This run uses the ASAP7 PDK with modified .lib files. The gates' delay, capacitance and power values were changed, so the results differ from those of the original ASAP7. The other PDK files (.lef, .gds, wire RC) are unchanged.

`config.mk`:
```
export PLATFORM = asap7
export DESIGN_NAME = control_sequencer_flat
export DESIGN_NICKNAME = d
export VERILOG_FILES = /design/src/rtl/control_sequencer_if.sv /design/src/rtl/control_sequencer.sv /design/src/flat_wrapper.sv
export SDC_FILE = /design/constraint.sdc
export NUM_CORES = 1
export LEC_CHECK = 0
export BC_NLDM_LIB_FILES = /design/modified/asap7sc7p5t_AO_RVT_FF_nldm_211120.lib /design/modified/asap7sc7p5t_INVBUF_RVT_FF_nldm_220122.lib /design/modified/asap7sc7p5t_OA_RVT_FF_nldm_211120.lib /design/modified/asap7sc7p5t_SIMPLE_RVT_FF_nldm_211120.lib /design/modified/asap7sc7p5t_SEQ_RVT_FF_nldm_220123.lib
export BUFFER_PORTS_ARGS = -buffer_cell BUFx2_ASAP7_75t_R
export CAP_MARGIN = 20
export CORE_AREA = 3 3 8.9 9.1
export CORNER = BC
export CTS_CLUSTER_SIZE = 12
export DETAILED_ROUTE_END_ITERATION = 10
export DIE_AREA = 0 0 11.9 12.1
export PLACE_DENSITY = 0.91
export SLEW_MARGIN = 10
export SYNTH_ARGS = -nofsm -noshare
export SYNTH_HDL_FRONTEND = slang
export SYNTH_SLANG_ARGS = --single-unit
```
`constraint.sdc`:
```
# times in ps, capacitances in fF
create_clock -name Clock -period 510 [get_ports Clock]
set_input_delay 25.5 -clock Clock [delete_from_list [all_inputs] [get_ports Clock]]
set_output_delay 25.5 -clock Clock [all_outputs]
set_load 3 [all_outputs]
```
`src/rtl/control_sequencer_if.sv`:
```
// ------------------------------------------------------------------
// control_sequencer_if: datapath <-> control unit strobe bundle
// Rev 1.0
// ------------------------------------------------------------------
`default_nettype none

interface control_sequencer_if;
  logic        Stop;
  logic [31:0] IR;
  logic        CON_FF;
  logic        Run;
  logic        IncPC, PC_enable, PCout, MAR_enable, MDR_enable, MDR_read, MDRout, IR_enable, RAM_write;
  logic        Gra, Grb, Grc, R_in, R_out, BAout, Cout, Cin;
  logic        Y_enable, ZLowIn, ZHighIn, ZLowout, ZHighout, HI_enable, LO_enable, HIout, LOout;
  logic        CON_enable, InPortout, OutPort_enable, Yout;

  modport master (
    input  Stop, IR, CON_FF,
    output Run,
    output IncPC, PC_enable, PCout, MAR_enable, MDR_enable, MDR_read, MDRout, IR_enable, RAM_write,
    output Gra, Grb, Grc, R_in, R_out, BAout, Cout, Cin,
    output Y_enable, ZLowIn, ZHighIn, ZLowout, ZHighout, HI_enable, LO_enable, HIout, LOout,
    output CON_enable, InPortout, OutPort_enable, Yout
  );

  modport slave (
    output Stop, IR, CON_FF,
    input  Run,
    input  IncPC, PC_enable, PCout, MAR_enable, MDR_enable, MDR_read, MDRout, IR_enable, RAM_write,
    input  Gra, Grb, Grc, R_in, R_out, BAout, Cout, Cin,
    input  Y_enable, ZLowIn, ZHighIn, ZLowout, ZHighout, HI_enable, LO_enable, HIout, LOout,
    input  CON_enable, InPortout, OutPort_enable, Yout
  );
endinterface

`default_nettype wire

```
`src/rtl/control_sequencer.sv`:
```
// ------------------------------------------------------------------
// control_sequencer: hardwired fetch/execute strobe sequencer
// Rev 1.0
// ------------------------------------------------------------------
`default_nettype none

module control_sequencer (
  input  logic                 Clock,
  input  logic                 Clear,
  control_sequencer_if.master  bus
);

  localparam logic [4:0] OP_LDW  = 5'd0,  OP_LDWI = 5'd1,  OP_STW  = 5'd2,  OP_ADD  = 5'd3;
  localparam logic [4:0] OP_SUB  = 5'd4,  OP_SHR  = 5'd5,  OP_SHL  = 5'd6,  OP_ROR  = 5'd7;
  localparam logic [4:0] OP_ROL  = 5'd8,  OP_AND  = 5'd9,  OP_OR   = 5'd10, OP_ADDI = 5'd11;
  localparam logic [4:0] OP_ANDI = 5'd12, OP_ORI  = 5'd13, OP_MUL  = 5'd14, OP_DIV  = 5'd15;
  localparam logic [4:0] OP_NEG  = 5'd16, OP_NOT  = 5'd17, OP_BR   = 5'd18, OP_JR   = 5'd19;
  localparam logic [4:0] OP_JAL  = 5'd20, OP_IN   = 5'd21, OP_OUT  = 5'd22, OP_MFHI = 5'd23;
  localparam logic [4:0] OP_MFLO = 5'd24, OP_HALT = 5'd26;

  // T0..T7 encode the step number in the low bits so execute decode can use state[2:0]
  typedef enum logic [3:0] {
    S_T0 = 4'd0, S_T1 = 4'd1, S_T2 = 4'd2, S_T3 = 4'd3,
    S_T4 = 4'd4, S_T5 = 4'd5, S_T6 = 4'd6, S_T7 = 4'd7,
    S_RST = 4'd8, S_HALT = 4'd9
  } state_t;

  state_t     state, state_nxt;
  logic [4:0] op;
  logic [2:0] step;
  logic [2:0] last_step;
  logic       unused_ir_fields;

  assign op               = bus.IR[31:27];
  assign step             = state[2:0];
  assign unused_ir_fields = ^bus.IR[26:0];

  always_ff @(posedge Clock) begin
    if (!Clear) state <= S_RST;
    else        state <= state_nxt;
  end

  always_comb begin
    case (op)
      OP_LDW, OP_STW:                                 last_step = 3'd7;
      OP_MUL, OP_DIV, OP_BR:                          last_step = 3'd6;
      OP_ADD, OP_SUB, OP_SHR, OP_SHL, OP_ROR, OP_ROL,
      OP_AND, OP_OR, OP_ADDI, OP_ANDI, OP_ORI,
      OP_LDWI:                                        last_step = 3'd5;
      OP_NEG, OP_NOT, OP_JAL:                         last_step = 3'd4;
      default:                                        last_step = 3'd3;
    endcase
  end

  always_comb begin
    state_nxt          = state;
    bus.Run            = 1'b0;
    bus.IncPC          = 1'b0;
    bus.PC_enable      = 1'b0;
    bus.PCout          = 1'b0;
    bus.MAR_enable     = 1'b0;
    bus.MDR_enable     = 1'b0;
    bus.MDR_read       = 1'b0;
    bus.MDRout         = 1'b0;
    bus.IR_enable      = 1'b0;
    bus.RAM_write      = 1'b0;
    bus.Gra            = 1'b0;
    bus.Grb            = 1'b0;
    bus.Grc            = 1'b0;
    bus.R_in           = 1'b0;
    bus.R_out          = 1'b0;
    bus.BAout          = 1'b0;
    bus.Cout           = 1'b0;
    bus.Cin            = 1'b0;
    bus.Y_enable       = 1'b0;
    bus.ZLowIn         = 1'b0;
    bus.ZHighIn        = 1'b0;
    bus.ZLowout        = 1'b0;
    bus.ZHighout       = 1'b0;
    bus.HI_enable      = 1'b0;
    bus.LO_enable      = 1'b0;
    bus.HIout          = 1'b0;
    bus.LOout          = 1'b0;
    bus.CON_enable     = 1'b0;
    bus.InPortout      = 1'b0;
    bus.OutPort_enable = 1'b0;
    bus.Yout           = 1'b0;

    case (state)
      S_RST:  state_nxt = S_T0;
      S_HALT: state_nxt = S_HALT;
      S_T0: begin
        bus.Run = 1'b1; bus.PCout = 1'b1; bus.MAR_enable = 1'b1; bus.IncPC = 1'b1; bus.ZLowIn = 1'b1;
        state_nxt = S_T1;
      end
      S_T1: begin
        bus.Run = 1'b1; bus.ZLowout = 1'b1; bus.PC_enable = 1'b1; bus.MDR_read = 1'b1; bus.MDR_enable = 1'b1;
        state_nxt = S_T2;
      end
      S_T2: begin
        bus.Run = 1'b1; bus.MDRout = 1'b1; bus.IR_enable = 1'b1;
        state_nxt = S_T3;
      end
      default: begin
        bus.Run = 1'b1;
        // Stop and halt are only honoured on the final execute step
        if (step == last_step) state_nxt = (bus.Stop || op == OP_HALT) ? S_HALT : S_T0;
        else                   state_nxt = state_t'(state + 4'd1);

        case (op)
          OP_ADD, OP_SUB, OP_SHR, OP_SHL, OP_ROR, OP_ROL, OP_AND, OP_OR: begin
            if (step == 3'd3) begin bus.Grb = 1'b1; bus.R_out = 1'b1; bus.Y_enable = 1'b1; end
            if (step == 3'd4) begin bus.Grc = 1'b1; bus.R_out = 1'b1; bus.ZLowIn = 1'b1; end
            if (step == 3'd5) begin bus.ZLowout = 1'b1; bus.Gra = 1'b1; bus.R_in = 1'b1; end
          end
          OP_ADDI, OP_ANDI, OP_ORI: begin
            if (step == 3'd3) begin bus.Grb = 1'b1; bus.R_out = 1'b1; bus.Y_enable = 1'b1; end
            if (step == 3'd4) begin bus.Cout = 1'b1; bus.ZLowIn = 1'b1; end
            if (step == 3'd5) begin bus.ZLowout = 1'b1; bus.Gra = 1'b1; bus.R_in = 1'b1; end
          end
          OP_LDWI, OP_LDW, OP_STW: begin
            if (step == 3'd3) begin bus.Grb = 1'b1; bus.BAout = 1'b1; bus.Y_enable = 1'b1; end
            if (step == 3'd4) begin bus.Cout = 1'b1; bus.ZLowIn = 1'b1; end
            if (step == 3'd5) begin
              bus.ZLowout = 1'b1;
              if (op == OP_LDWI) begin bus.Gra = 1'b1; bus.R_in = 1'b1; end
              else               bus.MAR_enable = 1'b1;
            end
            if (step == 3'd6) begin
              bus.MDR_enable = 1'b1;
              if (op == OP_LDW) bus.MDR_read = 1'b1;
              else begin bus.Gra = 1'b1; bus.R_out = 1'b1; end
            end
            if (step == 3'd7) begin
              if (op == OP_LDW) begin bus.MDRout = 1'b1; bus.Gra = 1'b1; bus.R_in = 1'b1; end
              else              bus.RAM_write = 1'b1;
            end
          end
          OP_MUL, OP_DIV: begin
            if (step == 3'd3) begin bus.Gra = 1'b1; bus.R_out = 1'b1; bus.Y_enable = 1'b1; end
            if (step == 3'd4) begin bus.Grb = 1'b1; bus.R_out = 1'b1; bus.ZLowIn = 1'b1; bus.ZHighIn = 1'b1; end
            if (step == 3'd5) begin bus.ZLowout = 1'b1; bus.LO_enable = 1'b1; end
            if (step == 3'd6) begin bus.ZHighout = 1'b1; bus.HI_enable = 1'b1; end
          end
          OP_NEG, OP_NOT: begin
            if (step == 3'd3) begin bus.Grb = 1'b1; bus.R_out = 1'b1; bus.ZLowIn = 1'b1; end
            if (step == 3'd4) begin bus.ZLowout = 1'b1; bus.Gra = 1'b1; bus.R_in = 1'b1; end
          end
          OP_BR: begin
            if (step == 3'd3) begin bus.Gra = 1'b1; bus.R_out = 1'b1; bus.CON_enable = 1'b1; end
            if (step == 3'd4) begin bus.PCout = 1'b1; bus.Y_enable = 1'b1; end
            if (step == 3'd5) begin bus.Cout = 1'b1; bus.ZLowIn = 1'b1; bus.ZHighIn = 1'b1; end
            if (step == 3'd6) begin bus.ZLowout = 1'b1; bus.PC_enable = bus.CON_FF; end
          end
          OP_JR:   begin bus.Gra = 1'b1; bus.R_out = 1'b1; bus.PC_enable = 1'b1; end
          OP_JAL: begin
            if (step == 3'd3) begin bus.PCout = 1'b1; bus.Grc = 1'b1; bus.R_in = 1'b1; end
            if (step == 3'd4) begin bus.Gra = 1'b1; bus.R_out = 1'b1; bus.PC_enable = 1'b1; end
          end
          OP_MFHI: begin bus.HIout = 1'b1; bus.Gra = 1'b1; bus.R_in = 1'b1; end
          OP_MFLO: begin bus.LOout = 1'b1; bus.Gra = 1'b1; bus.R_in = 1'b1; end
          OP_IN:   begin bus.InPortout = 1'b1; bus.Gra = 1'b1; bus.R_in = 1'b1; end
          OP_OUT:  begin bus.Gra = 1'b1; bus.R_out = 1'b1; bus.OutPort_enable = 1'b1; end
          default: ;
        endcase
      end
    endcase
  end

endmodule

`default_nettype wire

```
`src/flat_wrapper.sv`:
```
// flat-port wrapper written by rule: the top's interface ports become plain ports
module control_sequencer_flat 
  (Clock, Clear, bus_Stop, bus_IR, bus_CON_FF, bus_Run, bus_IncPC, bus_PC_enable, bus_PCout, bus_MAR_enable, bus_MDR_enable, bus_MDR_read, bus_MDRout, bus_IR_enable, bus_RAM_write, bus_Gra, bus_Grb, bus_Grc, bus_R_in, bus_R_out, bus_BAout, bus_Cout, bus_Cin, bus_Y_enable, bus_ZLowIn, bus_ZHighIn, bus_ZLowout, bus_ZHighout, bus_HI_enable, bus_LO_enable, bus_HIout, bus_LOout, bus_CON_enable, bus_InPortout, bus_OutPort_enable, bus_Yout);
  control_sequencer_if bus_i ();
  input  logic Clock;
  input  logic Clear;
  input wire logic [$bits(bus_i.Stop)-1:0] bus_Stop;
  input wire logic [$bits(bus_i.IR)-1:0] bus_IR;
  input wire logic [$bits(bus_i.CON_FF)-1:0] bus_CON_FF;
  output wire logic [$bits(bus_i.Run)-1:0] bus_Run;
  output wire logic [$bits(bus_i.IncPC)-1:0] bus_IncPC;
  output wire logic [$bits(bus_i.PC_enable)-1:0] bus_PC_enable;
  output wire logic [$bits(bus_i.PCout)-1:0] bus_PCout;
  output wire logic [$bits(bus_i.MAR_enable)-1:0] bus_MAR_enable;
  output wire logic [$bits(bus_i.MDR_enable)-1:0] bus_MDR_enable;
  output wire logic [$bits(bus_i.MDR_read)-1:0] bus_MDR_read;
  output wire logic [$bits(bus_i.MDRout)-1:0] bus_MDRout;
  output wire logic [$bits(bus_i.IR_enable)-1:0] bus_IR_enable;
  output wire logic [$bits(bus_i.RAM_write)-1:0] bus_RAM_write;
  output wire logic [$bits(bus_i.Gra)-1:0] bus_Gra;
  output wire logic [$bits(bus_i.Grb)-1:0] bus_Grb;
  output wire logic [$bits(bus_i.Grc)-1:0] bus_Grc;
  output wire logic [$bits(bus_i.R_in)-1:0] bus_R_in;
  output wire logic [$bits(bus_i.R_out)-1:0] bus_R_out;
  output wire logic [$bits(bus_i.BAout)-1:0] bus_BAout;
  output wire logic [$bits(bus_i.Cout)-1:0] bus_Cout;
  output wire logic [$bits(bus_i.Cin)-1:0] bus_Cin;
  output wire logic [$bits(bus_i.Y_enable)-1:0] bus_Y_enable;
  output wire logic [$bits(bus_i.ZLowIn)-1:0] bus_ZLowIn;
  output wire logic [$bits(bus_i.ZHighIn)-1:0] bus_ZHighIn;
  output wire logic [$bits(bus_i.ZLowout)-1:0] bus_ZLowout;
  output wire logic [$bits(bus_i.ZHighout)-1:0] bus_ZHighout;
  output wire logic [$bits(bus_i.HI_enable)-1:0] bus_HI_enable;
  output wire logic [$bits(bus_i.LO_enable)-1:0] bus_LO_enable;
  output wire logic [$bits(bus_i.HIout)-1:0] bus_HIout;
  output wire logic [$bits(bus_i.LOout)-1:0] bus_LOout;
  output wire logic [$bits(bus_i.CON_enable)-1:0] bus_CON_enable;
  output wire logic [$bits(bus_i.InPortout)-1:0] bus_InPortout;
  output wire logic [$bits(bus_i.OutPort_enable)-1:0] bus_OutPort_enable;
  output wire logic [$bits(bus_i.Yout)-1:0] bus_Yout;
  assign bus_i.Stop = bus_Stop;
  assign bus_i.IR = bus_IR;
  assign bus_i.CON_FF = bus_CON_FF;
  assign bus_Run = bus_i.Run;
  assign bus_IncPC = bus_i.IncPC;
  assign bus_PC_enable = bus_i.PC_enable;
  assign bus_PCout = bus_i.PCout;
  assign bus_MAR_enable = bus_i.MAR_enable;
  assign bus_MDR_enable = bus_i.MDR_enable;
  assign bus_MDR_read = bus_i.MDR_read;
  assign bus_MDRout = bus_i.MDRout;
  assign bus_IR_enable = bus_i.IR_enable;
  assign bus_RAM_write = bus_i.RAM_write;
  assign bus_Gra = bus_i.Gra;
  assign bus_Grb = bus_i.Grb;
  assign bus_Grc = bus_i.Grc;
  assign bus_R_in = bus_i.R_in;
  assign bus_R_out = bus_i.R_out;
  assign bus_BAout = bus_i.BAout;
  assign bus_Cout = bus_i.Cout;
  assign bus_Cin = bus_i.Cin;
  assign bus_Y_enable = bus_i.Y_enable;
  assign bus_ZLowIn = bus_i.ZLowIn;
  assign bus_ZHighIn = bus_i.ZHighIn;
  assign bus_ZLowout = bus_i.ZLowout;
  assign bus_ZHighout = bus_i.ZHighout;
  assign bus_HI_enable = bus_i.HI_enable;
  assign bus_LO_enable = bus_i.LO_enable;
  assign bus_HIout = bus_i.HIout;
  assign bus_LOout = bus_i.LOout;
  assign bus_CON_enable = bus_i.CON_enable;
  assign bus_InPortout = bus_i.InPortout;
  assign bus_OutPort_enable = bus_i.OutPort_enable;
  assign bus_Yout = bus_i.Yout;
  control_sequencer u_core (.Clock(Clock), .Clear(Clear), .bus(bus_i));
endmodule
```
`asap7_excerpts/config.mk`:
```
# From asap7/config.mk (excerpt)
# A value set with ?= is a default, which the design's own settings replace.
export DONT_USE_CELLS          = *x1p*_ASAP7* *xp*_ASAP7*
export DONT_USE_CELLS          += SDF* ICG*
export MIN_ROUTING_LAYER       ?= M2
export MIN_CLK_ROUTING_LAYER   ?= M4
export MAX_ROUTING_LAYER       ?= M7
```
`asap7_excerpts/tech.lef`:
```
# From asap7/lef/asap7_tech_1x_201209.lef (excerpt)
LAYER M1
  TYPE ROUTING ;
  DIRECTION VERTICAL ;
  PITCH 0.036 ;
  WIDTH 0.018 ;
END M1
LAYER M2
  TYPE ROUTING ;
  DIRECTION HORIZONTAL ;
  WIDTH 0.018 ;
  PITCH 0.045 0.036 ;
END M2
LAYER M3
  TYPE ROUTING ;
  DIRECTION VERTICAL ;
  PITCH 0.036 ;
  WIDTH 0.018 ;
END M3
LAYER M4
  TYPE ROUTING ;
  DIRECTION HORIZONTAL ;
  PITCH 0.048 ;
  WIDTH 0.024 ;
END M4
LAYER M5
  TYPE ROUTING ;
  DIRECTION VERTICAL ;
  PITCH 0.048 ;
  WIDTH 0.024 ;
END M5
LAYER M6
  TYPE ROUTING ;
  DIRECTION HORIZONTAL ;
  PITCH 0.064 ;
  WIDTH 0.032 ;
END M6
LAYER M7
  TYPE ROUTING ;
  DIRECTION VERTICAL ;
  PITCH 0.064 ;
  WIDTH 0.032 ;
  TYPE ROUTING ;
  DIRECTION VERTICAL ;
END M7
# From asap7/lef/asap7sc7p5t_28_R_1x_220121a.lef (excerpt)
SITE asap7sc7p5t
  CLASS CORE ;
  SIZE 0.054 BY 0.270 ;
END asap7sc7p5t
```
`asap7_excerpts/setRC.tcl`:
```
# From asap7/setRC.tcl (excerpt)
# Resistance in kohm and capacitance in fF, per um of wire. Final timing uses extracted values instead.
set_layer_rc -layer M2 -resistance 4.62311E-02 -capacitance 1.84542E-01
set_layer_rc -layer M3 -resistance 3.63251E-02 -capacitance 1.53955E-01
set_layer_rc -layer M4 -resistance 2.03083E-02 -capacitance 1.89434E-01
set_layer_rc -layer M5 -resistance 1.93005E-02 -capacitance 1.71593E-01
set_layer_rc -layer M6 -resistance 1.18619E-02 -capacitance 1.76146E-01
set_layer_rc -layer M7 -resistance 1.25311E-02 -capacitance 1.47030E-01
set_wire_rc -signal -resistance 3.23151E-02 -capacitance 1.73323E-01
set_wire_rc -clock -resistance 5.13971E-02 -capacitance 1.44549E-01
```
`asap7_excerpts/modified/cells.lib`:
```
/* modified .lib (not the original values) */
/* Excerpt of the modified library that the flow read. It holds, for a selection of cell families,
   the type with the most total area after synthesis (run 1). Some cells of the worst setup path
   after layout (run 1) are included. Some of that path's arcs have their delay table, with only the
   index points near the path's slews and loads. Of an arc's conditions, only those that set its
   delay on the path are kept. Further tables are examples, with their first few index points only.
   All files have the units and conditions of the first. Everything else is left out. */
/* /design/modified/asap7sc7p5t_AO_RVT_FF_nldm_211120.lib (modified) */
library (asap7sc7p5t_AO_RVT_FF_nldm_211120) {
  delay_model : table_lookup;
  capacitive_load_unit (1,ff);
  leakage_power_unit : "1pW";
  time_unit : "1ps";
  voltage_unit : "1V";
  nom_voltage : 0.77;
  lu_table_template (delay_template_7x7_x1) {
    variable_1 : input_net_transition;
    variable_2 : total_output_net_capacitance;
  }
  power_lut_template (power_template_7x7_x1) {
    variable_1 : input_transition_time;
    variable_2 : total_output_net_capacitance;
  }
  cell (AO21x1_ASAP7_75t_R) {
    area : 0.08748;
    leakage_power () {
      value : 93.4972;
    }
    pin (Y) {
      direction : output;
      function : "(A1 * A2) + (B)";
      timing () {
        related_pin : "A1";
        timing_sense : positive_unate;
        timing_type : combinational;
        cell_rise (delay_template_7x7_x1) {
          index_1 ("5, 10");
          index_2 ("0.72, 1.44");
          values ( \
            "18.4582, 21.8634", \
            "19.7725, 23.1833" \
          );
        }
      }
      internal_power () {
        related_pin : "B";
        when : "(!A1 * !A2)";
        rise_power (power_template_7x7_x1) {
          index_1 ("5, 10");
          index_2 ("0.72, 1.44");
          values ( \
            "0.153212, 0.16042", \
            "0.145856, 0.151787" \
          );
        }
      }
    }
    pin (A1) {
      direction : input;
      capacitance : 0.589008;
    }
    pin (A2) {
      direction : input;
      capacitance : 0.602464;
    }
    pin (B) {
      direction : input;
      capacitance : 0.60274;
    }
  }
}
/* /design/modified/asap7sc7p5t_INVBUF_RVT_FF_nldm_220122.lib (modified) */
library (asap7sc7p5t_INVBUF_RVT_FF_nldm_211120) {
  lu_table_template (delay_template_7x7_x1) {
    variable_1 : input_net_transition;
    variable_2 : total_output_net_capacitance;
  }
  cell (BUFx2_ASAP7_75t_R) {
    area : 0.0729;
    leakage_power () {
      value : 145.254;
    }
    pin (Y) {
      direction : output;
      function : "A";
      timing () {
        related_pin : "A";
        timing_sense : positive_unate;
        timing_type : combinational;
        cell_fall (delay_template_7x7_x1) {
          index_1 ("5, 10, 20");
          index_2 ("2.88, 5.76");
          values ( \
            "29.9626, 37.2883", \
            "33.1106, 40.3801", \
            "39.1284, 46.4031" \
          );
        }
      }
    }
    pin (A) {
      direction : input;
      capacitance : 0.473174;
    }
  }
  cell (INVx1_ASAP7_75t_R) {
    area : 0.04374;
    leakage_power () {
      value : 30.0069;
    }
    pin (Y) {
      direction : output;
      function : "!A";
    }
    pin (A) {
      direction : input;
      capacitance : 0.567484;
    }
  }
  cell (INVx2_ASAP7_75t_R) {
    area : 0.05832;
    pin (Y) {
      direction : output;
      function : "!A";
      timing () {
        related_pin : "A";
        timing_sense : negative_unate;
        timing_type : combinational;
        cell_fall (delay_template_7x7_x1) {
          index_1 ("80, 160");
          index_2 ("1.44, 2.88, 5.76");
          values ( \
            "11.769, 17.2251, 25.4767", \
            "14.1381, 21.365, 32.4084" \
          );
        }
      }
    }
    pin (A) {
      direction : input;
      capacitance : 1.09597;
    }
  }
}
/* /design/modified/asap7sc7p5t_OA_RVT_FF_nldm_211120.lib (modified) */
library (asap7sc7p5t_OA_RVT_FF_nldm_211120) {
  lu_table_template (delay_template_7x7_x1) {
    variable_1 : input_net_transition;
    variable_2 : total_output_net_capacitance;
  }
  cell (OA211x2_ASAP7_75t_R) {
    area : 0.11664;
    pin (Y) {
      direction : output;
      function : "(A1 * B * C) + (A2 * B * C)";
      timing () {
        related_pin : "C";
        timing_sense : positive_unate;
        timing_type : combinational;
        when : "(A1 * A2 * B)";
        cell_fall (delay_template_7x7_x1) {
          index_1 ("20, 40");
          index_2 ("1.44, 2.88");
          values ( \
            "37.7025, 41.1512", \
            "46.0743, 49.5253" \
          );
        }
      }
    }
    pin (A1) {
      direction : input;
      capacitance : 0.633164;
    }
    pin (A2) {
      direction : input;
      capacitance : 0.66739;
    }
    pin (B) {
      direction : input;
      capacitance : 0.51131;
    }
    pin (C) {
      direction : input;
      capacitance : 0.523295;
    }
  }
  cell (OA31x2_ASAP7_75t_R) {
    area : 0.2187;
    leakage_power () {
      value : 154.907;
    }
    pin (Y) {
      direction : output;
      function : "(A1 * B1) + (A2 * B1) + (A3 * B1)";
    }
    pin (A1) {
      direction : input;
      capacitance : 1.14293;
    }
    pin (A2) {
      direction : input;
      capacitance : 1.14796;
    }
    pin (A3) {
      direction : input;
      capacitance : 1.35567;
    }
    pin (B1) {
      direction : input;
      capacitance : 0.650712;
    }
  }
}
/* /design/modified/asap7sc7p5t_SIMPLE_RVT_FF_nldm_211120.lib (modified) */
library (asap7sc7p5t_SIMPLE_RVT_FF_nldm_250407) {
  lu_table_template (delay_template_7x7) {
    variable_1 : input_net_transition;
    variable_2 : total_output_net_capacitance;
  }
  power_lut_template (power_template_7x7) {
    variable_1 : input_transition_time;
    variable_2 : total_output_net_capacitance;
  }
  cell (AND2x2_ASAP7_75t_R) {
    area : 0.08748;
    pin (Y) {
      direction : output;
      function : "(A * B)";
      timing () {
        related_pin : "A";
        timing_sense : positive_unate;
        timing_type : combinational;
        cell_fall (delay_template_7x7) {
          index_1 ("20, 40");
          index_2 ("1.44, 2.88, 5.76");
          values ( \
            "33.4885, 37.3035, 43.7997", \
            "42.3879, 46.3712, 53.0089" \
          );
        }
      }
    }
    pin (A) {
      direction : input;
      capacitance : 0.554216;
    }
    pin (B) {
      direction : input;
      capacitance : 0.565471;
    }
  }
  cell (AND3x1_ASAP7_75t_R) {
    area : 0.08748;
    cell_leakage_power : 63.1927;
    leakage_power () {
      value : 63.1927;
    }
    pin (Y) {
      direction : output;
      function : "(A * B * C)";
      timing () {
        related_pin : "C";
        timing_sense : positive_unate;
        timing_type : combinational;
        cell_fall (delay_template_7x7) {
          index_1 ("20, 40, 80");
          index_2 ("1.44, 2.88, 5.76");
          values ( \
            "30.3489, 36.3813, 47.8265", \
            "37.2885, 43.4217, 54.985", \
            "46.8316, 53.1047, 64.6883" \
          );
        }
      }
      internal_power () {
        related_pin : "C";
        rise_power (power_template_7x7) {
          index_1 ("5, 10");
          index_2 ("0.72, 1.44");
          values ( \
            "0.264351, 0.27153", \
            "0.256556, 0.263658" \
          );
        }
      }
    }
    pin (A) {
      direction : input;
      capacitance : 0.640256;
    }
    pin (B) {
      direction : input;
      capacitance : 0.600198;
    }
    pin (C) {
      direction : input;
      capacitance : 0.632509;
    }
  }
  cell (NAND2x1_ASAP7_75t_R) {
    area : 0.08748;
    cell_leakage_power : 65.7205;
    leakage_power () {
      value : 65.7205;
    }
    pin (Y) {
      direction : output;
      function : "(!A) + (!B)";
      timing () {
        related_pin : "A";
        timing_sense : negative_unate;
        timing_type : combinational;
        cell_rise (delay_template_7x7) {
          index_1 ("5, 10");
          index_2 ("0.72, 1.44");
          values ( \
            "11.0896, 13.9528", \
            "13.4334, 16.3137" \
          );
        }
      }
    }
    pin (A) {
      direction : input;
      capacitance : 1.01424;
    }
    pin (B) {
      direction : input;
      capacitance : 1.01572;
    }
  }
  cell (NOR2x1_ASAP7_75t_R) {
    area : 0.08748;
    cell_leakage_power : 41.2856;
    leakage_power () {
      value : 41.2856;
    }
    pin (Y) {
      direction : output;
      function : "(!A * !B)";
      timing () {
        related_pin : "A";
        timing_sense : negative_unate;
        timing_type : combinational;
        cell_rise (delay_template_7x7) {
          index_1 ("5, 10");
          index_2 ("0.72, 1.44");
          values ( \
            "12.0128, 15.3573", \
            "14.1705, 17.6218" \
          );
        }
      }
    }
    pin (A) {
      direction : input;
      capacitance : 1.15481;
    }
    pin (B) {
      direction : input;
      capacitance : 1.17044;
    }
  }
  cell (OR3x1_ASAP7_75t_R) {
    area : 0.08748;
    cell_leakage_power : 69.8944;
    leakage_power () {
      value : 69.8944;
    }
    pin (Y) {
      direction : output;
      function : "(A) + (B) + (C)";
    }
    pin (A) {
      direction : input;
      capacitance : 0.640621;
    }
    pin (B) {
      direction : input;
      capacitance : 0.600923;
    }
    pin (C) {
      direction : input;
      capacitance : 0.633343;
    }
  }
  cell (OR4x1_ASAP7_75t_R) {
    area : 0.10206;
    pin (Y) {
      direction : output;
      function : "(A) + (B) + (C) + (D)";
      timing () {
        related_pin : "C";
        timing_sense : positive_unate;
        timing_type : combinational;
        cell_fall (delay_template_7x7) {
          index_1 ("10, 20, 40");
          index_2 ("0.72, 1.44, 2.88");
          values ( \
            "31.8624, 35.3914, 41.1843", \
            "34.0358, 37.5604, 43.3537", \
            "37.6953, 41.3531, 47.219" \
          );
        }
      }
    }
    pin (A) {
      direction : input;
      capacitance : 0.643791;
    }
    pin (B) {
      direction : input;
      capacitance : 0.601372;
    }
    pin (C) {
      direction : input;
      capacitance : 0.600087;
    }
    pin (D) {
      direction : input;
      capacitance : 0.617834;
    }
  }
  cell (TIELOx1_ASAP7_75t_R) {
    area : 0.04374;
    cell_leakage_power : 2.22372;
    leakage_power () {
      value : 2.22372;
    }
    pin (L) {
      direction : output;
      function : "0";
    }
  }
  cell (XNOR2x2_ASAP7_75t_R) {
    area : 0.16038;
    cell_leakage_power : 196.044;
    leakage_power () {
      value : 196.044;
    }
    pin (Y) {
      direction : output;
      function : "(A * B) + (!A * !B)";
      timing () {
        related_pin : "A";
        timing_sense : non_unate;
        timing_type : combinational;
        cell_rise (delay_template_7x7) {
          index_1 ("5, 10");
          index_2 ("1.44, 2.88");
          values ( \
            "37.9456, 42.0949", \
            "40.06, 44.2192" \
          );
        }
      }
    }
    pin (A) {
      direction : input;
      capacitance : 1.04977;
    }
    pin (B) {
      direction : input;
      capacitance : 0.98391;
    }
  }
}
/* /design/modified/asap7sc7p5t_SEQ_RVT_FF_nldm_220123.lib (modified) */
library (asap7sc7p5t_SEQ_RVT_FF_nldm_220123) {
  lu_table_template (delay_template_7x7) {
    variable_1 : input_net_transition;
    variable_2 : total_output_net_capacitance;
  }
  power_lut_template (passive_power_template_7x1) {
    variable_1 : input_transition_time;
  }
  cell (DFFHQNx1_ASAP7_75t_R) {
    area : 0.2916;
    leakage_power () {
      value : 125.079;
    }
    pin (QN) {
      direction : output;
      function : "IQN";
      timing () {
        related_pin : "CLK";
        timing_sense : non_unate;
        timing_type : rising_edge;
        cell_rise (delay_template_7x7) {
          index_1 ("5, 10, 20");
          index_2 ("5.76, 11.52");
          values ( \
            "88.8371, 116.285", \
            "91.52, 118.991", \
            "95.9567, 123.403" \
          );
        }
      }
    }
    pin (CLK) {
      direction : input;
      capacitance : 0.53245;
      internal_power () {
        when : "(!D * !QN)";
        fall_power (passive_power_template_7x1) {
          index_1 ("5, 10, 20");
          values ( \
            "0.635046, 0.62992, 0.625358" \
          );
        }
      }
    }
    pin (D) {
      direction : input;
      capacitance : 0.633777;
    }
    ff (IQN,IQNN) {
      clocked_on : "CLK";
      next_state : "!D";
    }
  }
}
```
Results with the modified .lib:
## Word level (Yosys, flattened, before mapping)

Memories as Yosys holds them, arrays and structs flattened.
Index checks and enable logic that the tools add are counted.

- Reductions and logical operators: 23
- Add/subtract/negate cells: 1
- Multiplexer cells: 78
- Eq/ne operators: 35

Operators with widths:

| operator | number |
|---|---|
| 1-bit 2-to-1 mux | 55 |
| 5-bit equality test (second input constant) | 10 |
| 5-bit by 4-bit equality test with 1-bit output (second input constant) | 8 |
| 16-bit OR reduction | 2 |
| 1-bit one-hot mux with 2 select lines | 14 |
| 5-bit by 3-bit equality test with 1-bit output (second input constant) | 4 |
| 4-bit one-hot mux with 5 select lines | 1 |
| 1-bit one-hot mux with 5 select lines | 3 |
| 3-bit equality test (second input constant) | 4 |
| 3-bit OR reduction | 4 |
| 4-bit OR reduction | 3 |
| 6-bit OR reduction | 2 |
| 11-bit OR reduction | 1 |
| 5-bit by 2-bit equality test with 1-bit output (second input constant) | 2 |
| 10-bit OR reduction | 1 |
| 5-bit OR reduction | 2 |
| 1-bit one-hot mux with 3 select lines | 3 |
| 4-bit equality test (second input constant) | 2 |
| 4-bit 2-to-1 mux | 2 |
| 2-bit OR reduction | 4 |
| 8-bit OR reduction | 1 |
| 5-bit by 1-bit equality test with 1-bit output (second input constant) | 1 |
| 5-bit logical NOT | 1 |
| 4-bit by 1-bit adder with 4-bit output (second input constant) | 1 |
| other kinds (6) | 6 |

- Bits of input ports: 36
- Flip-flop bits (word level): 4
- Bits in read-only memories: 96
- Output and inout bits: 31
- Word-level logic and storage cells: 139
- Memories: 1

Memory list:

| memory | words | bits a word | rd ports | clocked after memory_dff | write ports | line | source |
|---|---|---|---|---|---|---|---|
| (name not given) | 32 | 3 | 1 | 0 | 0 | control_sequencer.sv:44 | `case (op)` |

## Longest topological paths before layout

Gate-level depths: netlist (run 1).

- Word-level depth: 9
- Gate-level depth with buffers: 8
- Gate-level depth less buffers: 6

## Least setup slack after synthesis (run 1)

No wires, ideal clock.

- Kind: flip-flop to output port
- From: reg u_core.state[0]
- To: out bus_R_in
- Path buffers: 1
- Cell stages (with the launch flop): 8
- Required time: 484.5 ps
- Arrival time: 284.2 ps
- Slack: 200.3 ps
- Cells stage by stage: DFFHQNx1 BUFx3 INVx2 AND2x2 AND3x1 OA211x2 OR4x1 OA21x2

- Longest elaborated chain between the ends: 6
- Elaborated cells between the ends (all ways): 18
- Classes of those cells: eq/ne (8); mux (8); reduce/logical (2)

Ends and longest elaborated chain:

| item | line | source |
|---|---|---|
| from (decl) | control_sequencer.sv:28 | `state_t state, state_nxt;` |
| from (signal assigned) | control_sequencer.sv:40 | `else state <= state_nxt;` |
| 3-bit equality test | control_sequencer.sv:114, control_sequencer.sv:119, control_sequencer.sv:124 |  |
| 1-bit 2-to-1 mux | control_sequencer.sv:124 | `if (step == 3'd5) begin` |
| 1-bit 2-to-1 mux | control_sequencer.sv:135 | `if (op == OP_LDW) begin bus.MDRout = 1'b1; bus.Gra = 1'b1; bus.R_in = 1'b1; end` |
| 1-bit 2-to-1 mux | control_sequencer.sv:134 | `if (step == 3'd7) begin` |
| 1-bit one-hot mux with 5 select lines | control_sequencer.sv:110 | `case (op)` |
| 1-bit 2-to-1 mux * | control_sequencer.sv:89 | `case (state)` |
| to (decl) | flat_wrapper.sv:23 | `output wire logic [$bits(bus_i.R_in)-1:0] bus_R_in;` |

Every way passes the cells marked *; elsewhere a longest branch is shown, timed or not.

## Worst setup path after layout (run 1)

Ends and elaborated chain as after synthesis.

## The excerpt's cells in the synthesized netlist (run 1)

Cells by type:

| library cell | number | area of all instances (µm²) |
|---|---|---|
| AO21x1 | 17 | 1.487 |
| AND3x1 | 15 | 1.312 |
| DFFHQNx1 | 4 | 1.166 |
| AND2x2 | 12 | 1.050 |
| OR3x1 | 9 | 0.787 |
| BUFx2 | 9 | 0.656 |
| OA31x2 | 3 | 0.656 |
| OR4x1 | 6 | 0.612 |
| INVx1 | 12 | 0.525 |
| XNOR2x2 | 3 | 0.481 |
| NOR2x1 | 4 | 0.350 |
| OA211x2 | 3 | 0.350 |
| NAND2x1 | 2 | 0.175 |
| INVx2 | 2 | 0.117 |
| TIELOx1 | 1 | 0.044 |
| other types (23) | 48 | 6.226 |
| total | 150 | 15.994 |

## Worst setup path after layout (run 1), arc by arc

With extracted wires. A load is pins plus wire; the timer also models wire resistance, so a delay can differ from the table's value at that load.

- Kind: flip-flop to output port
- Launch clock arrival: 49.4 ps

Arcs:

| library cell | timing arc | edge in and out | input wire delay (ps) | slew at the input (ps) | output load (fF) | arc delay (ps) | arrival at the output (ps) |
|---|---|---|---|---|---|---|---|
| DFFHQNx1 | CLK -> QN | rise -> rise | 0.0 | 12.9 | 8.93 | 106.6 | 156.0 |
| INVx2 | A -> Y | rise -> fall | 3.1 | 108.4 | 5.15 | 25.8 | 184.9 |
| AND2x2 | A -> Y | fall -> fall | 0.3 | 36.9 | 3.05 | 45.3 | 230.4 |
| AND3x1 | C -> Y | fall -> fall | 0.2 | 22.4 | 3.12 | 38.0 | 268.6 |
| OA211x2 | C -> Y | fall -> fall | 0.4 | 32.3 | 0.70 | 41.1 | 310.1 |
| OR4x1 | C -> Y | fall -> fall | 0.1 | 11.1 | 2.33 | 39.1 | 349.2 |
| OA21x2 | A2 -> Y | fall -> fall | 0.3 | 22.9 | 0.50 | 24.0 | 373.6 |
| BUFx2 | A -> Y | fall -> fall | 0.0 | 7.1 | 3.39 | 32.3 | 405.9 |

- Arrival time: 406.5 ps
- Required time: 484.5 ps
- Slack: 78.0 ps

Results with the modified .lib:
==> results.py, run 1 <==
metrics = {
    "outcome": {
        "outcome": "complete, no violations",
    },
    "timing": {
        "post-route-period-util_pct": 84.7,
        "relSlewSlack_pct": 65.2,
        "finalSetupViolations": 0,
        "period_needed_ps": 432,
        "finalHoldViolCount": 0,
        "clock.fmax_mhz": 2310,
        "timing.final.max_slew_violations": 0,
        "skew_ps": 1.96,
        "tightestPinTransition_ps": 112,
        "fin_tns_setup_ps": 0,
        "unrepaired_setup_endpoints_after_global_routing": "false",
    },
    "route": {
        "post-route-drc-count": 0,
        "first_iter_violations": 27,
        "route.vias.total": 1459,
        "m4WireLength_um": 75,
        "m3_length_um": 189,
        "postRouteAntennaNets": 0,
        "avgRoutedWirePerCell_um": 2.00,
        "wirelength_m2_um": 156,
        "totalWireLength_um": 434,
        "detail_route.first_pass.iterations": 2,
        "vias_per_cell": 6.72,
    },
    "die": {
        "fp.dieW_um": 11.9,
        "top_level_ports": 67,
        "coreArea_um2": 33.1,
        "placement_rows": 21,
        "chipHeight_um": 12.1,
        "initial_utilization_pct": 48.4,
        "floorplan.die_area_um2": 144,
    },
    "cts": {
        "cts.root.buffer_cell": "BUFx2_ASAP7_75t_R",
        "tritoncts_clock_tree": "done",
        "cts_buffer_depth": 2,
        "register_clock_pin_slew_on_the_reported_worst_setup_and_hold_paths_ps": 13,
        "cts.repair.resized": 0,
        "cts_max_level": 1,
        "cts.repair_timing.setup_buffer_count": 0,
        "cts_made_buffers": 3,
        "cts_sinks": 4,
        "worstSkewPairLatency_ps": 50,
    },
    "yosys": {
        "synth.distinct_cells": 38,
        "synth_area_per_cell_um2": 0.107,
        "synth_top_flop_cell": "DFFHQNx1_ASAP7_75t_R",
        "synthTopCellsByArea": "AO21x1_ASAP7_75t_R (9.3%), AND3x1_ASAP7_75t_R (8.2%), DFFHQNx1_ASAP7_75t_R (7.3%)",
        "synth_top_area_share_pct": 9.30,
        "synth_area_um2": 16.0,
        "synth-seq-area-share_pct": 7.29,
        "synth_area_leader_cell": "AO21x1_ASAP7_75t_R",
        "yosysWarnings": 1,
        "netlist_instances": 150,
        "synth-seq-cells": 4,
        "ys_async_sr_fraction_pct": 0,
    },
    "layout": {
        "fin_nets": 213,
        "area.sequential_um2": 1.17,
        "nFillCells": 195,
        "largest-register": "u_core.state",
        "syn_to_final_growth_pct": 16.0,
        "largestRegisters": "u_core.state x4",
        "share_of_layout_cells_above_drive_strength_1_pct": 47.4,
        "layout_common_cells": "BUFx2_ASAP7_75t_R (41), AO21x1_ASAP7_75t_R (17), AND3x1_ASAP7_75t_R (15)",
        "layout.core_utilization_pct": 56.1,
        "antenna_cells": 0,
        "multi_input_comb_area_um2": 12.3,
        "largest_register_ff_count": 4,
        "post-route-cell-area_um2": 18.5,
        "layout_commonest_cell": "BUFx2_ASAP7_75t_R",
    },
    "setup_path": {
        "critical-path-max-stage-delay_ps": 107,
        "worst_ep_arrival_time_ps": 407,
        "cp_cell_sequence": "INVx2, AND2x2, AND3x1, OA211x2, OR4x1, OA21x2, BUFx2",
        "reg2reg_from": "u_core.state[0]",
        "timing.critical_path.required_ps": 485,
        "timing_worst_setup_path_type": "reg2out",
        "worst_setup_path_start_kind": "flop",
        "cp.buffers_inverters": 2,
        "worstSetupStartpoint": "u_core.state[0]",
        "cell_with_the_largest_stage_delay_on_the_worst_path": "DFFHQNx1_ASAP7_75t_R",
        "critPathMaxFanout": 10,
        "critical_path.top_delay_family": "simple AND/OR/NAND/NOR gates",
        "crit_path_end_kind": "output port",
    },
    "pwr": {
        "peakVddDrop_v": 0.00180,
        "total_leakage_power_uw": 0.0146,
        "power_per_cell_area_nw_per_um2": 3750,
    },
    "job": {
        "maxCapViolations": 0,
    },
    "global_route": {
        "overflow": 0,
        "globalRouteTotalUtil_pct": 3.38,
        "grt_pass1_vias": 1352,
        "grt_start_max_net_pins": 19,
        "grt_pass1_wl_um": 656,
    },
    "worst_hold_path": {
        "holdCritPathClass": "in2reg",
        "worst_hold_startpoint": "bus_Stop",
    },
    "placement": {
        "port_buffers": 37,
        "gpl.final_weighted_congestion": 0.480,
        "placed_cell_area_um2": 18.3,
        "dpl.hpwl_um": 369,
    },
}
==> kinds of logic after synthesis <==
kind of cell	Yosys count	synth area share, %
AO/OA/AOI/OAI	42	31.8
flip-flops	4	7.29
other	1	0.273
buffers and inverters	32	15.2
AND/OR/NAND/NOR	64	38.2
XOR/XNOR	7	7.20
==> final cells by class <==
type	count	area share [%]
Timing Repair Buffer	39	15.4
Inverter	14	3.46
Multi-Input combinational cell	113	66.6
Clock buffer	3	1.18
Tap cell	42	6.60
Sequential cell	4	6.29
Tie cell	2	0.472
==> synth_stat cells, drive strengths merged, types with 2 or more instances <==
master and instances:
AND2 12, AND3 16, AND4 4, AND5 2, AO21 17, AO22 2
AO31 2, AO32 2, AOI21 3, BUF 18, DFFHQN 4, INV 14
NAND2 3, NOR2 5, OA21 6, OA211 3, OA31 3, OR2 4
OR3 9, OR4 6, XNOR2 5, XOR2 2
==> final timing paths <==
| check | slack [ps] | endpoint | depth (start not counted) |
|---|---|---|---|
| max | 78 | bus_R_in | 7 |
| min | 16 | u_core.state[0] | 4 |
| max reg2reg | 228 | u_core.state[1] | 5 |
| min reg2reg | 112 | u_core.state[3] | 2 |
==> metrics by stage <==
step	hold slack (ps)	std cells	power [µW]	setup WS, ps
after floorplan	21.2	151	55.2	200
after global placement	55.5	213	59.9	140
after detailed placement	55.3	213	60.5	137
after CTS	0.225	216	69.6	80.6
after global routing	15.3	217	72.4	68.1
final	16.0	217	69.5	78.0
==> where the power goes <==
group / internal [µW] / switching (µW)
Clock: 5.19 / 4.26
Sequential: 11.9 / 3.30
Combinational: 20.4 / 24.5
Total: 37.5 / 32.0
==> layer usage <==
layer	part of all wire [%]	vias to the layer above	global-route usage, %
M1	-	581	-
M2	36	752	7.03
M3	44	111	6.13
M4	17	15	2.37
M5	2.8	0	1.05
M6	0	0	0
M7	0	-	0
==> worst register-to-register path, stage by stage, from the launching register on <==
cell,delay [ps]
DFFHQNx1_ASAP7_75t_R,103
INVx2_ASAP7_75t_R,34
XNOR2x2_ASAP7_75t_R,60
OA31x2_ASAP7_75t_R,28
AO21x1_ASAP7_75t_R,26
OA211x2_ASAP7_75t_R,31
==> timing repair <==
item                                   4_1_cts  5_1_grt
hold buffers                                 0        1
endpoints found under the hold margin        0        1
setup endpoints to repair                    0        0
Note: power is estimated with default switching activity, not from simulation.
==> inputs of run 2 (changes only) <==
CORE_AREA = 3 3 9 9.2   (was 3 3 8.9 9.1)
DIE_AREA = 0 0 12 12.2   (was 0 0 11.9 12.1)
PLACE_DENSITY = 0.89   (was 0.91)
clock period = 400 ps   (was 510 ps; I/O delays follow)
Results with the modified .lib:
==> run 2 against run 1 <==
Effect of this change:
- wire length increased by 1.2%
- register-to-register slack got worse by 140 ps
- largest power group unchanged
- highest routed layer unchanged
- via count increased by 1.4%
- die area increased by 1.7%
==> results.py, run 2 (synthesis results as in run 1) <==
metrics = {
    "setup_path": {
        "crit_path_end_kind": "output port",
        "worst_setup_path_start_kind": "flop",
        "timing.critical_path.required_ps": 380,
        "critPathMaxFanout": 7,
        "timing_worst_setup_path_type": "reg2out",
        "worst_ep_arrival_time_ps": 371,
    },
    "die": {
        "chipHeight_um": 12.2,
        "coreArea_um2": 35.3,
        "fp.dieW_um": 12,
        "floorplan.die_area_um2": 146,
        "top_level_ports": 67,
        "placement_rows": 22,
        "initial_utilization_pct": 45.3,
    },
    "route": {
        "detail_route.first_pass.iterations": 4,
        "first_iter_violations": 30,
        "avgRoutedWirePerCell_um": 1.94,
        "route.vias.total": 1479,
        "postRouteAntennaNets": 0,
        "m4WireLength_um": 60,
        "totalWireLength_um": 439,
        "post-route-drc-count": 0,
        "wirelength_m2_um": 159,
        "vias_per_cell": 6.54,
        "m3_length_um": 191,
    },
    "timing": {
        "period_needed_ps": 391,
        "skew_ps": 3.30,
        "tightestPinTransition_ps": 97.8,
        "finalHoldViolCount": 0,
        "fin_tns_setup_ps": 0,
        "relSlewSlack_pct": 69.4,
        "timing.final.max_slew_violations": 0,
        "unrepaired_setup_endpoints_after_global_routing": "false",
        "clock.fmax_mhz": 2560,
        "post-route-period-util_pct": 97.7,
        "finalSetupViolations": 0,
    },
    "layout": {
        "largest-register": "u_core.state",
        "fin_nets": 220,
        "syn_to_final_growth_pct": 21.2,
        "largestRegisters": "u_core.state x4",
        "largest_register_ff_count": 4,
        "antenna_cells": 0,
        "share_of_layout_cells_above_drive_strength_1_pct": 51.1,
        "nFillCells": 217,
        "layout_commonest_cell": "BUFx2_ASAP7_75t_R",
        "layout_common_cells": "BUFx2_ASAP7_75t_R (39), AO21x1_ASAP7_75t_R (17), AND3x1_ASAP7_75t_R (14)",
    },
    "cts": {
        "cts_buffer_depth": 2,
        "worstSkewPairLatency_ps": 53,
        "cts_sinks": 4,
        "tritoncts_clock_tree": "done",
        "cts.root.buffer_cell": "BUFx2_ASAP7_75t_R",
        "register_clock_pin_slew_on_the_reported_worst_setup_and_hold_paths_ps": 16,
        "cts_max_level": 1,
        "cts_made_buffers": 3,
    },
    "outcome": {
        "outcome": "complete, no violations",
    },
    "placement": {
        "gpl.final_weighted_congestion": 0.472,
        "dpl.hpwl_um": 367,
        "port_buffers": 37,
    },
    "pwr": {
        "total_leakage_power_uw": 0.0162,
        "peakVddDrop_v": 0.000971,
        "report.power.total_uw": 91.5,
        "power_per_cell_area_nw_per_um2": 4720,
    },
    "worst_hold_path": {
        "holdCritPathClass": "in2reg",
    },
    "global_route": {
        "grt_pass1_vias": 1300,
        "globalRouteTotalUtil_pct": 3.42,
        "grt_start_max_net_pins": 19,
        "grt_pass1_wl_um": 668,
        "overflow": 0,
    },
    "job": {
        "maxCapViolations": 0,
    },
}
-- run 2: power breakdown --
part | total, µW | leakage [µW] | switching (µW) | internal, µW
combinational | 59.9 | 0.0154 | 32.7 | 27.2
sequential | 18.6 | 0.000596 | 3.12 | 15.4
clock | 13.1 | 0.000218 | 6.47 | 6.64
-- run 2: worst paths after layout --
check / from / endpoint / slack [ps] / depth (start not counted)
worst max-delay path: u_core.state[1] / bus_Gra / 9 / 6
worst max register to register: u_core.state[1] / u_core.state[3] / 85 / 6
worst min register to register: u_core.state[2] / u_core.state[2] / 114 / 3
worst min-delay path: bus_Stop / u_core.state[0] / 9 / 4
-- run 2: per-layer routing --
| layer | global-route usage (%) | up-vias | share of wire [%] |
|---|---|---|---|
| M6 | 0 | 0 | 0 |
| M5 | 1.68 | 0 | 6.2 |
| M7 | 0 | - | 0 |
| M3 | 6.02 | 116 | 44 |
| M1 | - | 594 | - |
| M2 | 7.56 | 751 | 36 |
| M4 | 1.49 | 18 | 14 |
-- run 2: metrics by stage --
stage               std cells  hold slack [ps]  setup WS (ps)  utilization (%)  area, µm²
floorplan                 151             15.7           95.8                -       16.0
CTS                       221             6.04           4.98             53.3       18.8
global route              226             8.98          0.914             55.0       19.4
finish                    226             9.38           9.21             55.0       19.4
detailed placement        217             50.5           56.1             52.4       18.5
global placement          217             49.5           57.9             52.4       18.5
-- run 2: layout make-up --
type	count	area [µm²]	share of cell area, %
flip-flops and latches	4	1.20	6.17
well taps	44	1.28	6.62
tie cells	2	0.0875	0.451
clock buffers	3	0.219	1.13
repair buffers	46	3.50	18.0
multi-input cells	113	12.5	64.3
inverters	14	0.642	3.31
-- run 2: worst max-delay path, cell delays in order, from the launching register on --
cell and delay (ps):
DFFHQNx2_ASAP7_75t_R 92, AND3x4_ASAP7_75t_R 60, AND2x2_ASAP7_75t_R 30, AO32x1_ASAP7_75t_R 38, AO221x1_ASAP7_75t_R 43, OA31x2_ASAP7_75t_R 22, BUFx3_ASAP7_75t_R 30
-- run 2: what timing repair did --
item / in CTS / in global routing
setup endpoints to repair: 1 / 3
pin swaps: 0 / 1
resized for setup: 1 / 5
hold endpoints to repair: 2 / 0
setup buffers: 0 / 5
hold buffers: 1 / 0
==> inputs of run 3 (changes only) <==
BUFFER_PORTS_ARGS = unset   (was -buffer_cell BUFx2_ASAP7_75t_R)
CORE_AREA = 3 3 9.6 8.5   (was 3 3 9 9.2)
DIE_AREA = 0 0 12.6 11.5   (was 0 0 12 12.2)
DONT_BUFFER_PORTS = 1   (was unset)
PLACE_DENSITY = 0.73   (was 0.89)
Results with the modified .lib:
==> run 3 against run 2 <==
Effect of this change:
- core utilization decreased by 7.3 points
- global-route usage about the same
- via count decreased by 3.8%
- wire length increased by 0.46%
- clock power decreased by 5%
- clock skew decreased by 1.9 ps
- critical endpoint is now bus_R_in
- largest cell class unchanged
- largest power group unchanged
==> results.py, run 3 (synthesis results as in run 1) <==
metrics = {
    "route": {
        "m3_length_um": 184,
        "totalWireLength_um": 441,
        "detail_route.first_pass.iterations": 4,
        "avgRoutedWirePerCell_um": 2.46,
        "first_iter_violations": 33,
        "postRouteAntennaNets": 0,
        "vias_per_cell": 7.95,
        "m4WireLength_um": 81,
        "wirelength_m2_um": 146,
        "route.vias.total": 1423,
        "post-route-drc-count": 0,
    },
    "layout": {
        "fin_nets": 179,
        "post-route-cell-area_um2": 16.0,
        "multi_input_comb_area_um2": 12.3,
        "largestRegisters": "u_core.state x4",
        "nFillCells": 187,
        "share_of_layout_cells_above_drive_strength_1_pct": 34.8,
        "largest-register": "u_core.state",
        "largest_register_ff_count": 4,
        "layout_commonest_cell": "AO21x1_ASAP7_75t_R",
        "syn_to_final_growth_pct": -0.181,
        "area.sequential_um2": 1.17,
        "layout_common_cells": "AO21x1_ASAP7_75t_R (17), AND3x1_ASAP7_75t_R (15), AND2x2_ASAP7_75t_R (12), INVx1_ASAP7_75t_R (12), OR3x1_ASAP7_75t_R (9)",
        "antenna_cells": 0,
    },
    "placement": {
        "placed_cell_area_um2": 15.5,
        "port_buffers": 0,
        "gpl.final_weighted_congestion": 0.508,
        "placement_stage_worst_setup_slack_ps": 74.0,
        "dpl.hpwl_um": 361,
    },
    "cts": {
        "cts_max_level": 1,
        "worstSkewPairLatency_ps": 51,
        "register_clock_pin_slew_on_the_reported_worst_setup_and_hold_paths_ps": 14,
        "cts.root.buffer_cell": "BUFx2_ASAP7_75t_R",
        "cts_made_buffers": 3,
        "cts_sinks": 4,
        "tritoncts_clock_tree": "done",
        "cts.repair.resized": 0,
        "cts_buffer_depth": 2,
    },
    "timing": {
        "skew_ps": 1.41,
        "tightestPinTransition_ps": 83.9,
        "post-route-period-util_pct": 96.7,
        "fin_hold_ws_ps": 1.60,
        "timing.final.max_slew_violations": 0,
        "unrepaired_setup_endpoints_after_global_routing": "false",
        "period_needed_ps": 387,
        "fin_tns_setup_ps": 0,
        "final_critical_path_setup_slack_ps": 13.2,
        "finalHoldViolCount": 0,
        "relSlewSlack_pct": 73.8,
        "finalSetupViolations": 0,
        "clock.fmax_mhz": 2590,
    },
    "die": {
        "initial_utilization_pct": 47.7,
        "coreArea_um2": 33.5,
        "top_level_ports": 67,
        "chipHeight_um": 11.5,
        "floorplan.die_area_um2": 145,
        "fp.dieW_um": 12.6,
        "placement_rows": 19,
    },
    "pwr": {
        "power_per_cell_area_nw_per_um2": 4980,
        "peakVddDrop_v": 0.000816,
        "total_leakage_power_uw": 0.0113,
    },
    "job": {
        "maxCapViolations": 0,
    },
    "setup_path": {
        "crit_path_end_kind": "output port",
        "critPathMaxFanout": 7,
        "timing_worst_setup_path_type": "reg2out",
        "timing.critical_path.required_ps": 380,
        "worst_ep_arrival_time_ps": 367,
        "worst_setup_path_start_kind": "flop",
    },
    "global_route": {
        "grt_pass1_vias": 1197,
        "globalRouteTotalUtil_pct": 3.40,
        "grt_start_max_net_pins": 19,
        "grt_pass1_wl_um": 644,
        "overflow": 0,
    },
    "outcome": {
        "outcome": "complete, no violations",
    },
    "worst_hold_path": {
        "holdCritPathClass": "in2reg",
    },
}
-- run 3: cell types whose count changed in the layout (fill, tap and decap cells not counted), sizes merged --
| cell | delta |
|---|---|
| BUF | -41 |
-- run 3: what timing repair did --
action,4_1_cts,5_1_grt
hold buffers,3,0
setup buffers,0,0
hold endpoints to repair,4,0
-- run 3: report_power, final --
part | internal, µW | switching, µW | total, µW
clock | 6.62 | 5.80 | 12.4
sequential | 15.2 | 3.66 | 18.8
combinational | 22.6 | 25.6 | 48.2
-- run 3: layer usage --
metal  global-route usage, %  vias to the layer above  share of wire, %
M1                         -                      512                 -
M2                      6.78                      743                33
M3                      5.86                      151                42
M4                      2.55                       17                18
M5                      1.59                        0               6.3
M6                         0                        0                 0
M7                         0                        -                 0
-- run 3: final timing paths --
check / from / to / slack, ps / depth (start not counted)
worst max-delay path: u_core.state[0] / bus_R_in / 13 / 6
worst min-delay path: bus_IR[27] / u_core.state[3] / 2 / 3
worst max register to register: u_core.state[0] / u_core.state[0] / 78 / 7
worst min register to register: u_core.state[0] / u_core.state[3] / 105 / 2
-- run 3: stage by stage --
step	instances	util, %	power, µW
final	179	47.6	79.5
after global routing	179	47.6	82.7
after CTS	179	47.6	79.6
after detailed placement	173	46.3	66.6
after global placement	173	46.3	66.0
after floorplan	151	-	70.4
-- run 3: worst max-delay path, stage by stage (launching register included) --
cell and delay, ps:
DFFHQNx1_ASAP7_75t_R 96, INVx2_ASAP7_75t_R 23, AND2x2_ASAP7_75t_R 44, AND3x1_ASAP7_75t_R 39, OA211x2_ASAP7_75t_R 42, OR4x1_ASAP7_75t_R 39
OA21x2_ASAP7_75t_R 29
-- run 3: final cells by class --
type                       count  share of cell area (%)
clock buffer                   3                    1.37
inverter                      14                    4.02
multi-input combinational    113                    77.4
sequential                     4                    7.31
tap                           38                    6.94
tie                            2                   0.548
timing repair buffer           5                    2.47
